**src/rtl/uart_pkg.sv**
```systemverilog
// Shared definitions for the UART receive path.
//   rx_state_t : receiver FSM states
//   PAR_*      : parity mode encodings as seen on ParMode (2'b11 also means none)
//   vote_idx() : tick counts within a bit period at which the three vote samples are taken
package uart_pkg;

   typedef enum logic [2:0] {
      IDLE,
      START,
      DATA,
      PARITY,
      STOP1,
      STOP2,
      WAIT_HI
   } rx_state_t;

   localparam logic [1:0] PAR_NONE = 2'b00;
   localparam logic [1:0] PAR_EVEN = 2'b01;
   localparam logic [1:0] PAR_ODD  = 2'b10;

   typedef struct packed {
      logic [15:0] first;
      logic [15:0] mid;
      logic [15:0] last;
   } vote_idx_t;

   // The vote is complete on the Tick carrying sample 'last'.
   function automatic vote_idx_t vote_idx(input int ovs);
      vote_idx_t v;
      v.first = 16'(ovs / 2 - 1);
      v.mid   = 16'(ovs / 2);
      v.last  = 16'(ovs / 2 + 1);
      return v;
   endfunction

endpackage

```
**src/rtl/uart_rx_sampler.sv**
```systemverilog
// Serial-line front end: 2-flop synchroniser and 3-sample majority vote.
// Ports:
//   clk_i   system clock
//   rst_i   asynchronous active-high reset (line assumed idle/high)
//   tick_i  oversample enable; one sample taken per pulse
//   rx_i    asynchronous serial input
//   sync_o  synchronised line level
//   vote_o  majority of the last three samples, including the one taken on
//           the current tick_i cycle
module uart_rx_sampler (
   input  logic clk_i,
   input  logic rst_i,
   input  logic tick_i,
   input  logic rx_i,
   output logic sync_o,
   output logic vote_o
);

   logic       meta_q;
   logic       sync_q;
   logic [1:0] hist_q;

   always_ff @(posedge clk_i or posedge rst_i) begin
      if (rst_i) begin
         meta_q <= 1'b1;
         sync_q <= 1'b1;
         hist_q <= 2'b11;
      end else begin
         meta_q <= rx_i;
         sync_q <= meta_q;
         if (tick_i) hist_q <= {hist_q[0], sync_q};
      end
   end

   // The third sample is the synced bit being shifted in on this Tick, so the
   // decision is available in the same cycle as the last sample of the window.
   assign vote_o = (hist_q[1] & hist_q[0]) | (hist_q[1] & sync_q) | (hist_q[0] & sync_q);
   assign sync_o = sync_q;

endmodule

```
**src/rtl/uart_rx_param.sv**
```systemverilog
// Parametrised UART receiver with runtime frame format.
// Ports:
//   Clk, Rst   clock / asynchronous active-high reset
//   Tick       oversample enable, OVS pulses per bit
//   RxEn       arms start-bit detection
//   Rx         serial line (idles high)
//   NBits      data bits per frame (5..DATA_W, else DATA_W), latched at start
//   ParMode    00/11 none, 01 even, 10 odd, latched at start
//   TwoStop    check a second stop bit, latched at start
//   RxData     received word, right-justified
//   RxValid    1-Clk pulse when RxData/FrameErr/ParityErr update
//   FrameErr   a stop bit was sampled low
//   ParityErr  parity mismatch
//   Busy       receiver not idle
module uart_rx_param
   import uart_pkg::*;
#(
   parameter int DATA_W = 8,
   parameter int OVS    = 16
) (
   input  logic              Clk,
   input  logic              Rst,
   input  logic              Tick,
   input  logic              RxEn,
   input  logic              Rx,
   input  logic [3:0]        NBits,
   input  logic [1:0]        ParMode,
   input  logic              TwoStop,
   output logic [DATA_W-1:0] RxData,
   output logic              RxValid,
   output logic              FrameErr,
   output logic              ParityErr,
   output logic              Busy
);

   localparam int             CW       = $clog2(OVS);
   localparam vote_idx_t      VIDX     = vote_idx(OVS);
   localparam logic [CW-1:0]  CNT_VOTE = CW'(VIDX.last);
   localparam logic [CW-1:0]  CNT_LAST = CW'(OVS - 1);
   localparam logic [3:0]     NB_MAX   = 4'(DATA_W);

   logic rx_sync, rx_vote;

   uart_rx_sampler u_sampler (
      .clk_i  (Clk),
      .rst_i  (Rst),
      .tick_i (Tick),
      .rx_i   (Rx),
      .sync_o (rx_sync),
      .vote_o (rx_vote)
   );

   rx_state_t         state_q, state_d;
   logic [CW-1:0]     cnt_q, cnt_d;
   logic [3:0]        bitcnt_q, bitcnt_d;
   logic [3:0]        nbits_q, nbits_d;
   logic [1:0]        par_mode_q, par_mode_d;
   logic              two_stop_q, two_stop_d;
   logic              bit_q, bit_d;
   logic [DATA_W-1:0] shreg_q, shreg_d;
   logic              par_q, par_d;
   logic              ferr_q, ferr_d;
   logic              perr_q, perr_d;
   logic [DATA_W-1:0] rx_data_q, rx_data_d;
   logic              rx_valid_q, rx_valid_d;
   logic              frame_err_q, frame_err_d;
   logic              parity_err_q, parity_err_d;

   logic at_vote, at_end, done, stop_bad;

   always_ff @(posedge Clk or posedge Rst) begin
      if (Rst) begin
         state_q      <= IDLE;
         cnt_q        <= '0;
         bitcnt_q     <= '0;
         nbits_q      <= '0;
         par_mode_q   <= PAR_NONE;
         two_stop_q   <= 1'b0;
         bit_q        <= 1'b0;
         shreg_q      <= '0;
         par_q        <= 1'b0;
         ferr_q       <= 1'b0;
         perr_q       <= 1'b0;
         rx_data_q    <= '0;
         rx_valid_q   <= 1'b0;
         frame_err_q  <= 1'b0;
         parity_err_q <= 1'b0;
      end else begin
         state_q      <= state_d;
         cnt_q        <= cnt_d;
         bitcnt_q     <= bitcnt_d;
         nbits_q      <= nbits_d;
         par_mode_q   <= par_mode_d;
         two_stop_q   <= two_stop_d;
         bit_q        <= bit_d;
         shreg_q      <= shreg_d;
         par_q        <= par_d;
         ferr_q       <= ferr_d;
         perr_q       <= perr_d;
         rx_data_q    <= rx_data_d;
         rx_valid_q   <= rx_valid_d;
         frame_err_q  <= frame_err_d;
         parity_err_q <= parity_err_d;
      end
   end

   always_comb begin
      state_d      = state_q;
      cnt_d        = cnt_q;
      bitcnt_d     = bitcnt_q;
      nbits_d      = nbits_q;
      par_mode_d   = par_mode_q;
      two_stop_d   = two_stop_q;
      bit_d        = bit_q;
      shreg_d      = shreg_q;
      par_d        = par_q;
      ferr_d       = ferr_q;
      perr_d       = perr_q;
      rx_data_d    = rx_data_q;
      rx_valid_d   = 1'b0;
      frame_err_d  = frame_err_q;
      parity_err_d = parity_err_q;
      at_vote      = (cnt_q == CNT_VOTE);
      at_end       = (cnt_q == CNT_LAST);
      done         = 1'b0;
      stop_bad     = ferr_q | ~rx_vote;

      if (Tick) begin
         if (state_q != IDLE) begin
            cnt_d = at_end ? '0 : cnt_q + 1'b1;
            // Mid-bit decision is kept until the bit boundary consumes it.
            if (at_vote) bit_d = rx_vote;
         end
         case (state_q)
            IDLE: begin
               if (RxEn && !rx_sync) begin
                  state_d    = START;
                  cnt_d      = '0;
                  bitcnt_d   = '0;
                  nbits_d    = (NBits < 4'd5 || NBits > NB_MAX) ? NB_MAX : NBits;
                  // 2'b11 is folded into "none" so later logic has one test.
                  par_mode_d = (ParMode == PAR_EVEN || ParMode == PAR_ODD) ? ParMode : PAR_NONE;
                  two_stop_d = TwoStop;
                  shreg_d    = '0;
                  par_d      = 1'b0;
                  ferr_d     = 1'b0;
                  perr_d     = 1'b0;
               end
            end
            START: begin
               if (at_vote && rx_vote) state_d = IDLE;
               else if (at_end)        state_d = DATA;
            end
            DATA: begin
               if (at_end) begin
                  // LSB arrives first: shift in from the top, right-justify on completion.
                  shreg_d  = {bit_q, shreg_q[DATA_W-1:1]};
                  par_d    = par_q ^ bit_q;
                  bitcnt_d = bitcnt_q + 4'd1;
                  if (bitcnt_q + 4'd1 == nbits_q)
                     state_d = (par_mode_q != PAR_NONE) ? PARITY : STOP1;
               end
            end
            PARITY: begin
               if (at_end) begin
                  perr_d  = (par_q ^ bit_q) != (par_mode_q == PAR_ODD);
                  state_d = STOP1;
               end
            end
            STOP1: begin
               if (at_vote) begin
                  if (two_stop_q) ferr_d = stop_bad;
                  else            done   = 1'b1;
               end else if (at_end) begin
                  state_d = STOP2;
               end
            end
            STOP2: begin
               if (at_vote) done = 1'b1;
            end
            WAIT_HI: begin
               if (rx_vote) state_d = IDLE;
            end
            default: state_d = IDLE;
         endcase
      end

      if (done) begin
         rx_valid_d   = 1'b1;
         rx_data_d    = shreg_q >> (NB_MAX - nbits_q);
         frame_err_d  = stop_bad;
         parity_err_d = perr_q;
         state_d      = stop_bad ? WAIT_HI : IDLE;
      end
   end

   assign RxData    = rx_data_q;
   assign RxValid   = rx_valid_q;
   assign FrameErr  = frame_err_q;
   assign ParityErr = parity_err_q;
   assign Busy      = (state_q != IDLE);

endmodule
```
**config.mk**
```make
export PLATFORM = ihp-sg13g2
export DESIGN_NAME = uart_rx_param
export DESIGN_NICKNAME = d
export VERILOG_FILES = /design/src/rtl/uart_pkg.sv /design/src/rtl/uart_rx_sampler.sv /design/src/rtl/uart_rx_param.sv
export SDC_FILE = /design/constraint.sdc
export NUM_CORES = 1
export LEC_CHECK = 0
export BUFFER_PORTS_ARGS = -buffer_cell sg13g2_buf_2
export CAP_MARGIN = 20
export CORE_MARGIN = 25
export CORE_UTILIZATION = 45
export DETAILED_ROUTE_END_ITERATION = 12
export GPL_TIMING_DRIVEN = 1
export PLACE_DENSITY = 0.68
export SLEW_MARGIN = 10
export SYNTH_ARGS = -nofsm -noshare
export SYNTH_HDL_FRONTEND = slang
export SYNTH_SLANG_ARGS = --single-unit
```
**constraint.sdc**
```tcl
create_clock -name Clk -period 1.7 [get_ports Clk]
set_input_delay 0.085 -clock Clk [delete_from_list [all_inputs] [get_ports Clk]]
set_output_delay 0.085 -clock Clk [all_outputs]
set_load 0.01 [all_outputs]
```
Yosys cells after proc, flatten, opt, wreduce, memory -nomap -nowiden
Index checks and enable logic that the tools add are counted. W data, S select, Z words.

Register bits: 45. Bits of input ports: 12. Output and inout bits: 12. Logic and storage cells: 117.

$add $sub $neg: 3. Order comparisons: 2. Equality and inequality tests: 27. Shift operators: 1. Mux-type cells: 40. Bitwise gates (word level): 8. Reductions and logical operators: 18.

Operators with widths (count): $mux W3 (13); $mux W4 (7); $ne A3 B3 Y1 const B (7); $pmux W3 S7 (1); $mux W8 (2); $pmux W8 S2 (1); $ne A2 B2 Y1 const B (6); $mux W1 (10); $reduce_and A10 Y1 (1); $reduce_bool A2 Y1 (5); $eq A3 B3 Y1 const B (3); $add A4 B1 Y4 const B (2); $eq A4 B4 Y1 const B (2); $pmux W1 S2 (4); $pmux W4 S2 (1); $reduce_and A4 Y1 (2); $shr A8 B4 Y8 (1); $eq A3 B2 Y1 const B (2); $reduce_and A3 Y1 (2); $reduce_and A5 Y1 (1); $eq A2 B2 Y1 const B (2); $eq A4 B4 Y1 (1); $gt A4 B4 Y1 const B (1); $lt A4 B3 Y1 const B (1); other kinds (15) (21).

Longest topological paths before layout
Gate-level depths: netlist (run 1).

Depth after elaboration: 8. Gate-level depth with buffers: 9.

By module
Synthesis (run 1) repeated with hierarchy kept, for this count alone.

Cells, all modules: 280. Area, all modules: 4671.9 sq um.

Modules (own cells, without submodules): uart_rx_param (instances 1, cells each 269, area each 4401.5 sq um); uart_rx_sampler (instances 1, cells each 11, area each 270.3 sq um).

Worst setup path before layout (run 1)
Ideal clock, no wire load.

Path type: register to register. Start: register cnt_q[1]. End: register state_q[1]. Setup time: 123 ps. Arrival time: 1079 ps. Required time: 1577 ps. Slack: 497 ps. Cell stages (with the launch flop): 7. Buffers on the path: 0. Period minus slack after synthesis: 1203 ps. Cell sequence: dfrbpq_1 > nand4_1 > nand2b_1 > a221oi_1 > and3_2 > and4_1 > nor3_2.

Cells in the longest elaborated chain, start to end: 6. Elaborated cells on any way between the ends: 22. Those cells by class: 11 x eq/ne; 8 x mux; 3 x reduce/logical.

Ends and longest elaborated chain: from (decl) (line uart_rx_param.sv:54) `logic [CW-1:0] cnt_q, cnt_d;`; from (signal assigned) (line uart_rx_param.sv:90) `cnt_q <= cnt_d;`; $eq A4 B4 Y1 (line uart_rx_param.sv:123) `at_vote = (cnt_q == CNT_VOTE);`; $mux W1 (tied with other cells) (line uart_rx_param.sv:179) `if (at_vote) done = 1'b1;`; $pmux W1 S2 or $mux W3 (tied branches) (line uart_rx_param.sv:134, uart_rx_param.sv:151); $mux W1 or $pmux W3 S7 (tied branches) (line uart_rx_param.sv:128, uart_rx_param.sv:134); $ne A4 B4 Y1 (no line) (tied with other cells); $reduce_and A10 Y1 (no line) or $mux W3 (tied branches); to (signal assigned) (line uart_rx_param.sv:89) `state_q <= state_d;`; to (decl) (line uart_rx_param.sv:53) `rx_state_t state_q, state_d;`.

Parallel ways exist; a longest one is shown, timed or not. The select of a mux whose other input is x is not followed. A chain may end at the register's enable or synchronous reset.

Worst setup path after layout (run 1)
Start: register state_q[2]. End: register rx_data_q[2], in the netlist RxData[2].

Cells in the longest elaborated chain, start to end: 3. Elaborated cells on any way between the ends: 4. Those cells by class: 2 x eq/ne; 2 x mux.

Ends and longest elaborated chain: $eq A3 B3 Y1 (line uart_rx_param.sv:134) `case (state_q)`; $pmux W1 S2 * (line uart_rx_param.sv:134); $mux W1 * (line uart_rx_param.sv:128) `if (Tick) begin`; to (signal assigned) (line uart_rx_param.sv:100) `rx_data_q <= rx_data_d;`; to (decl) (line uart_rx_param.sv:64) `logic [DATA_W-1:0] rx_data_q, rx_data_d;`.

Every way passes the cells marked *; elsewhere a longest branch is shown, timed or not.

==> flow_summary.ini, run 1 <==
[detailed_routing]
drc = 0
metal4WireLength_um = 212
wl_metal3_um = 3461
first_pass_iters = 4
vias = 2070
wirelength_um = 7842
wl_metal2_um = 4168
dr.first_iter.drc_count = 86
ant_nets = 0
wl_per_cell_um = 23.98
vias_per_cell = 6.330

[power]
switching_share_pct = 27.46
p_leak_uw = 0.3238
pwr-share-comb_pct = 29.4
power_density_nw_per_um2 = 661.3
pwr-share-seq_pct = 57.3
net-switching-power_uw = 904.6
clkPwrFrac_pct = 13.2
p_int_uw = 2390
irDropWorstVdd_uv = 4370

[global_routing]
overflow = 0
grt_max_degree = 9
groute.usage.overall_pct = 5.090
antenna_found_initial = 0
grt_pass1_vias = 2135
grt_pass1_wl_um = 12770

[floorplan]
ios = 24
die_h_um = 150.9
taps = 0
die_x_um = 150.9
coreArea_um2 = 9859
die_area_um2 = 22760
rows = 26
start_util_pct = 46.43

[layout]
diodes = 0
drive_above_1_share_pct = 11.93
nets = 338
nFillCells = 581
regArea_um2 = 2205
layout-area-overhead-vs-synth_pct = 8.839
post_layout_nonfiller_instances = 327
multi_input_area_um2 = 2132
fin_util_pct = 50.53

[setup_path]
end_kind = flip-flop
cp_max_fo = 8
worstPathArrival_ps = 1560
r2r-end = RxData[2]
critPathSlowestCell = dfrbpq_1
slowest_delay_ps = 290
reg2reg_depth = 7
cp_top_family = buffers and inverters
worstSetupPathType = flip-flop to flip-flop
critical_path_buf_inv_count = 4
cp_cell_sequence = inv_1 > nor2_1 > nand4_1 > buf_1 > inv_1 > buf_1 > mux2_1
ff2ff_setup_slack_ps = 250
required_ps = 1820
r2r_start = state_q[2]
start_kind = flip-flop

[synth]
avgSynthCellArea_um2 = 16.23
ys_types = 32
yosysSeqAreaShare_pct = 48.16
syn_area_um2 = 4578
synthesis.nets = 294
ys_ff_latch = 45
synth_cells = 282
synth.yosys.warnings = 1
ys.flop_type = dfrbpq_1

[worst_hold_path]
hold_depth = 3
hold_end = nbits_q[1]
hp-start = NBits[1]
hold_class = input port to flip-flop

[timing]
setup_slack_ps = 253.1
slew_violations = 0
maxSlewHeadroom_pct = 80.46
finalCriticalPeriod_ps = 1447
finalSetupTns_ps = 0
fin_skew_ps = 8.538
max_freq_mhz = 691.1
tightest_slew_ps = 490.0
setup_violations = 0
drv_fanout = 0
grt_setup_unrepaired = no
final.period_utilization_pct = 85.11
hold_viol_final = 0

[clocking]
cts_buffers = 9
cts_setup_buffers = 0
clock-sinks = 45
clk_latency_ps = 240
clk_pin_slew_worst_paths_ps = 50
cts_tree = done
cts_buffer_depth = 2
post_cts_resized = 0
cts_root_buf = buf_4
htree_levels = 3

[placement]
dp_cells = 314
gp_congestion = 0.4637
dp_slack_ps = 295.2
port_buffers = 23
dp_hpwl_um = 6122

[outcome]
outcome = finished, final reports clean

[job]
drv_cap = 0
## through the flow
step / power [uW] / hold WS, ps / instance area [um^2]
finish: 3295 / 24.00 / 4982
global route: 3476 / 4.141 / 4982
CTS: 3304 / 14.23 / 4982
detailed placement: 2869 / 185.8 / 4819
global placement: 2844 / 185.1 / 4819
floorplan: 2650 / 135.8 / 4578
## placed cells by master (no fill, tap or decap), drive strengths merged
cell type,Yosys,routed
buf,15,56
dfrbpq,45,45
nand2,40,40
o21ai,39,39
nor2,23,23
inv,15,18
nand3,12,12
and2,11,11
a21oi,11,11
nand4,8,8
nor2b,8,8
a22oi,7,7
mux2,7,7
nand2b,7,7
a21o,6,6
mux4,5,5
xnor2,5,5
and3,4,4
xor2,3,3
nor3,3,3
nand3b,2,2
and4,2,2
a221oi,1,1
nor4,1,1
or4,1,1
or2,1,1
dlygate4sd3,0,1
## area by class of cell
cell class                 count  share of cell area (%)
inverter                      15                   1.639
clock buffer                   9                   2.622
clock inverter                 3                  0.3277
multi-input combinational    207                   42.79
sequential                    45                   44.25
timing repair buffer          48                   8.376
## per-layer routing
layer	part of all wire [%]	vias to the layer above	global-route usage, %
Metal2	53	931	12.94
Metal3	44	31	7.831
Metal1	-	1108	-
Metal4	2.7	0	0.2057
Metal5	0	-	0
## flip-flops by register name, summed over array words and instances (netlist names), 2 cells and up
register,cells
nbits_q,4
RxData,8
u_sampler.hist_q,2
bitcnt_q,4
cnt_q,4
par_mode_q,2
state_q,3
shreg_q,8
## worst max path at each step
stage	from	endpoint	slack [ps]	cells past startpoint
detailed placement	state_q[2]	RxData[2]	300	7
global placement	state_q[2]	RxData[2]	280	7
floorplan	cnt_q[1]	state_q[1]	500	6
finish	state_q[2]	RxData[2]	250	7
CTS	state_q[2]	RxData[2]	270	7
global route	state_q[2]	RxData[2]	150	7
## cells by family (layout without fill, tap and decap cells)
logic type | after synthesis | in the layout | share of synthesized area (%)
XOR/XNOR | 8 | 8 | 2.537
AO/OA/AOI/OAI | 64 | 64 | 13.55
multiplexers | 12 | 12 | 6.937
AND/OR/NAND/NOR | 123 | 123 | 23.54
buffers and inverters | 30 | 75 | 5.272
flip-flops | 45 | 45 | 48.16
## Yosys cell counts (all sizes together), types with 2 or more instances
| cell type | instances | area share (%) |
|---|---|---|
| dfrbpq | 45 | 48 |
| nand2 | 40 | 6.3 |
| o21ai | 39 | 7.7 |
| nor2 | 23 | 3.8 |
| buf | 15 | 3.5 |
| inv | 15 | 1.8 |
| nand3 | 12 | 2.4 |
| a21oi | 11 | 2.2 |
| and2 | 11 | 2.2 |
| nand4 | 8 | 1.9 |
| nor2b | 8 | 1.6 |
| a22oi | 7 | 1.7 |
| mux2 | 7 | 2.8 |
| nand2b | 7 | 1.4 |
| a21o | 6 | 1.7 |
| mux4 | 5 | 4.2 |
| xnor2 | 5 | 1.6 |
| and3 | 4 | 1.1 |
| nor3 | 3 | 0.91 |
| xor2 | 3 | 0.95 |
| and4 | 2 | 0.63 |
| nand3b | 2 | 0.55 |
## power groups by stage
| stage | clock network (uW) | registers, uW | logic [uW] |
|---|---|---|---|
| after global routing | 488 | 1910 | 1080 |
| after CTS | 448 | 1890 | 967 |
| after detailed placement | 0 | 1910 | 962 |
| after floorplan | 0 | 1850 | 801 |
| final | 436 | 1890 | 970 |
| after global placement | 0 | 1900 | 948 |
## timing repair
action | CTS | global route
setup endpoints to repair | 0 | 0
hold endpoints to repair | 1 | 0
hold buffers | 1 | 0
## worst reg2reg max path, stage delays in order, from the launching register on
cell and delay [ps]:
dfrbpq_1 290, inv_1 140, nor2_1 140, nand4_1 130, buf_1 140, inv_1 110, buf_1 180, mux2_1 190
(Power assumes the default switching activity.)
==> inputs of run 2 (changes only) <==
- BUFFER_PORTS_ARGS: -buffer_cell sg13g2_buf_2 -> -buffer_cell sg13g2_buf_4
==> flow_summary.ini, run 2 (synthesized netlist as in run 1, its figures left out) <==
[timing]
slew_violations = 0
max_freq_mhz = 692.0
grt_setup_unrepaired = no
tightest_slew_ps = 446.9
drv_fanout = 0
finalSetupTns_ps = 0
maxSlewHeadroom_pct = 82.18
setup_violations = 0
whs_ps = 24.71
final.period_utilization_pct = 85.00
finalCriticalPeriod_ps = 1445
setup_slack_ps = 254.9
hold_viol_final = 0
fin_skew_ps = 5.905

[global_routing]
groute.usage.overall_pct = 5.121
grt_busiest_layer = Metal2
grt_util_metal2_pct = 12.44
grt_pass1_vias = 2179
grtUsagemetal4_pct = 0.1028
grt_pass1_wl_um = 13130
overflow = 0
grt_max_degree = 9
globalRoutemetal3Util_pct = 8.401
antenna_found_initial = 0

[setup_path]
cp_max_fo = 8
r2r-end = RxData[5]
end_kind = flip-flop
worstPathArrival_ps = 1540
reg2reg_depth = 8
cp-startpoint = state_q[2]
worstSetupPathType = flip-flop to flip-flop
r2r_start = state_q[2]
ff2ff_setup_slack_ps = 250
start_kind = flip-flop
required_ps = 1800

[layout]
fin_util_pct = 51.91
stdcell_area_um2 = 5118
final_cell_mix = 45 x dfrbpq_1, 40 x nand2_1, 39 x o21ai_1, 33 x buf_4, 21 x nor2_1
final_common_cell = dfrbpq_1
diodes = 0
nets = 339
layout-area-overhead-vs-synth_pct = 11.81
nFillCells = 570
drive_above_1_share_pct = 12.50

[floorplan]
rows = 26
start_util_pct = 46.43
taps = 0
die_x_um = 150.9
ios = 24
die_area_um2 = 22760
coreArea_um2 = 9859
die_h_um = 150.9

[clocking]
cts_tree = done
cts_buffer_depth = 2
cts_buffers = 9
clock-sinks = 45
clk_pin_slew_worst_paths_ps = 50
cts_root_buf = buf_4
htree_levels = 3
post_cts_resized = 0
clk_latency_ps = 230

[placement]
gp_congestion = 0.4640
dp_hpwl_um = 6017
port_buffers = 23
dpl_cell_area_um2 = 4939
dp_slack_ps = 306.8

[worst_hold_path]
hold_end = nbits_q[1]
hp-start = NBits[1]
hold_depth = 3
hold_class = input port to flip-flop

[detailed_routing]
first_pass_iters = 4
wl_per_cell_um = 23.90
vias_per_cell = 6.357
ant_nets = 0
drc = 0
wirelength_um = 7840
vias = 2085
dr.first_iter.drc_count = 167

[job]
drv_cap = 0

[power]
p_leak_uw = 0.3207
power_density_nw_per_um2 = 644.2
irDropWorstVdd_uv = 6421

[outcome]
outcome = finished, final reports clean
==> run 2: cell count changes in the layout (fill, tap and decap cells not counted) <==
cell           previous run  this run
buf_4                     9        33
buf_2                    24         3
dlygate4sd3_1             1         2
buf_8                     1         0
buf_1                    22        20
==> run 2: what timing repair did <==
item / 4_1_cts / 5_1_grt
hold buffers: 1 / 1
setup buffers: 0 / 0
hold endpoints to repair: 1 / 1
==> run 2: layout make-up <==
cell class	instances	area [um^2]	area share (%)
sequential	45	2205	43.07
clock inverter	3	16.33	0.3190
clock buffer	9	130.6	2.552
multi-input combinational	207	2132	41.65
inverter	15	81.65	1.595
timing repair buffer	49	553.4	10.81
==> run 2: how the worst max path moves through the flow <==
stage	end	slack, ps
CTS	RxData[5]	290
floorplan	state_q[1]	500
detailed placement	RxData[5]	310
finish	RxData[5]	250
global placement	RxData[2]	290
global route	RxData[5]	110
==> run 2: per-layer routing <==
metal,wire (um),vias up,share of wire [%]
Metal2,3995,947,51
Metal5,0,-,0
Metal1,-,1111,-
Metal3,3633,27,46
Metal4,211,0,2.7
==> run 2: critical path, cell delays in order, from the launching register on <==
cell,delay [ps]
dfrbpq_1,280
inv_1,130
nor2_1,140
nand4_1,140
buf_1,150
inv_1,100
buf_1,180
nand2_1,80
o21ai_1,100
==> run 2: power breakdown <==
group          internal (uW)  total [uW]  switching, uW
Combinational            477         977            500
Sequential              1730        1890            158
Clock                    200         429            229
Total                   2410        3300            887
==> run 2: metrics by stage <==
stage | total power (uW) | cells
2_1_floorplan | 2650 | 282
3_3_place_gp | 2863 | 314
3_5_place_dp | 2874 | 314
4_1_cts | 3315 | 327
5_1_grt | 3487 | 328
6_report | 3297 | 328
==> inputs of run 3 (changes only) <==
- GPL_TIMING_DRIVEN: 1 -> 0
- RECOVER_POWER: unset -> 100
==> flow_summary.ini, run 3 (synthesized netlist as in run 1, its figures left out) <==
[floorplan]
start_util_pct = 46.43
die_h_um = 150.9
die_x_um = 150.9
ios = 24
rows = 26
die_area_um2 = 22760
coreArea_um2 = 9859
taps = 0

[outcome]
outcome = finished, final reports clean

[placement]
dp_cells = 323
gp_congestion = 0.4619
dpl_cell_area_um2 = 5042
port_buffers = 23
dp_hpwl_um = 6391

[power]
power.total_uw = 3374
p_leak_uw = 0.3139
clkPwrFrac_pct = 13.2
p_int_uw = 2432
pwr-share-comb_pct = 31.9
net-switching-power_uw = 941.7
irDropWorstVdd_uv = 6228
power_density_nw_per_um2 = 654.8
switching_share_pct = 27.91
pwr-share-seq_pct = 54.8

[timing]
setup_violations = 0
finalCriticalPeriod_ps = 1520
fin_skew_ps = 8.714
max_freq_mhz = 657.8
maxSlewHeadroom_pct = 89.92
slew_violations = 0
hold_viol_final = 0
drv_fanout = 0
final.period_utilization_pct = 89.43
tightest_slew_ps = 252.8
grt_setup_unrepaired = no

[detailed_routing]
dr.first_iter.drc_count = 203
wirelength_um = 8380
drc = 0
wl_per_cell_um = 24.79
top_layer_used = Metal4
vias_per_cell = 6.343
ant_nets = 0
wl_metal3_um = 3866
first_pass_iters = 4
wl_metal2_um = 4276
vias = 2144
metal4WireLength_um = 237

[layout]
nets = 349
layout-area-overhead-vs-synth_pct = 12.56
final_cell_mix = 45 x dfrbpq_1, 40 x nand2_1, 39 x o21ai_1, 34 x buf_1, 21 x nor2_1
diodes = 0
regArea_um2 = 2205
multi_input_area_um2 = 2132
nFillCells = 581
stdcell_area_um2 = 5153
post_layout_nonfiller_instances = 338
final_common_cell = dfrbpq_1
drive_above_1_share_pct = 9.172

[setup_path]
cp_top_family = buffers and inverters
start_kind = flip-flop
cp_max_fo = 8
slowest_delay_ps = 200
critical_path_buf_inv_count = 6
cp_cell_sequence = buf_1 > buf_1 > nor3_2 > inv_1 > o21ai_1 > or4_1 > buf_2 > buf_8 > buf_2 > o21ai_1 > o21ai_1
worstPathArrival_ps = 1630
critPathSlowestCell = or4_1
end_kind = flip-flop
required_ps = 1810
cpMostUsedCell = o21ai_1
worstSetupPathType = flip-flop to flip-flop

[global_routing]
grt_pass1_vias = 2200
grt_pass1_wl_um = 13800
overflow = 0
grt_max_degree = 9
groute.usage.overall_pct = 5.444
antenna_found_initial = 0

[clocking]
clk_pin_slew_worst_paths_ps = 50
htree_levels = 3
cts_buffer_depth = 2
cts_root_buf = buf_4
clock-sinks = 45
cts_tree = done
cts_buffers = 9
clk_latency_ps = 230

[job]
drv_cap = 0

[worst_hold_path]
hold_class = input port to flip-flop
run 3: path summary, 6_finish.rpt:
path	startpoint	endpoint	slack, ps	depth (start not counted)
setup / recovery	state_q[0]	par_q	180	11
hold / removal	NBits[0]	nbits_q[0]	10	3
setup reg to reg	state_q[0]	par_q	180	11
hold reg to reg	u_sampler.meta_q	u_sampler.sync_o	200	0
max in group asynchronous	Rst	cnt_q[1]	810	5
min in group asynchronous	Rst	u_sampler.hist_q[1]	340	3
run 3: per-layer routing:
layer	GRT usage, %	up-vias
Metal4	0.2057	0
Metal2	13.62	996
Metal3	8.559	23
Metal5	0	-
Metal1	-	1125
run 3: repair_timing:
item / CTS / global route
endpoints found under the hold margin: 1 / 0
resized for setup: 0 / 2
setup buffers: 1 / 1
setup endpoints to repair: 3 / 6
hold buffers: 1 / 0
pin swaps: 1 / 1
run 3: power by group through the flow:
stage          clock network, uW  logic [uW]  registers [uW]
3_3_place_gp                   0        1040            1870
2_1_floorplan                  0         801            1850
3_5_place_dp                   0        1100            1870
6_report                     447        1080            1850
4_1_cts                      460        1110            1850
5_1_grt                      505        1190            1880
run 3: cell type report:
type | count | area share (%)
plain buffers | 15 | 2.711
clock buffers | 9 | 2.535
clock inverters | 3 | 0.3169
inverters | 15 | 1.585
multi-input cells | 207 | 41.37
flip-flops and latches | 45 | 42.78
repair buffers | 44 | 8.697
run 3: worst reg2reg max path, stage delays in order, from the launching register on:
cell,delay (ps)
dfrbpq_1,180
buf_1,80
buf_1,170
nor3_2,100
inv_1,70
o21ai_1,80
or4_1,200
buf_2,110
buf_8,80
buf_2,120
o21ai_1,120
o21ai_1,70
run 3: stage by stage:
step / worst slack [ps] / setup TNS (ps) / hold WS (ps) / util, %
final: 179.7 / 0 / 14.69 / 52.26
after global routing: 23.74 / 0 / 2.519 / 52.26
after CTS: 100.8 / 0 / 3.934 / 52.87
after detailed placement: -1.727 / -1.727 / 185.0 / 51.14
after global placement: 228.2 / 0 / 184.2 / 49.82
after floorplan: 497.4 / 0 / 135.8 / -
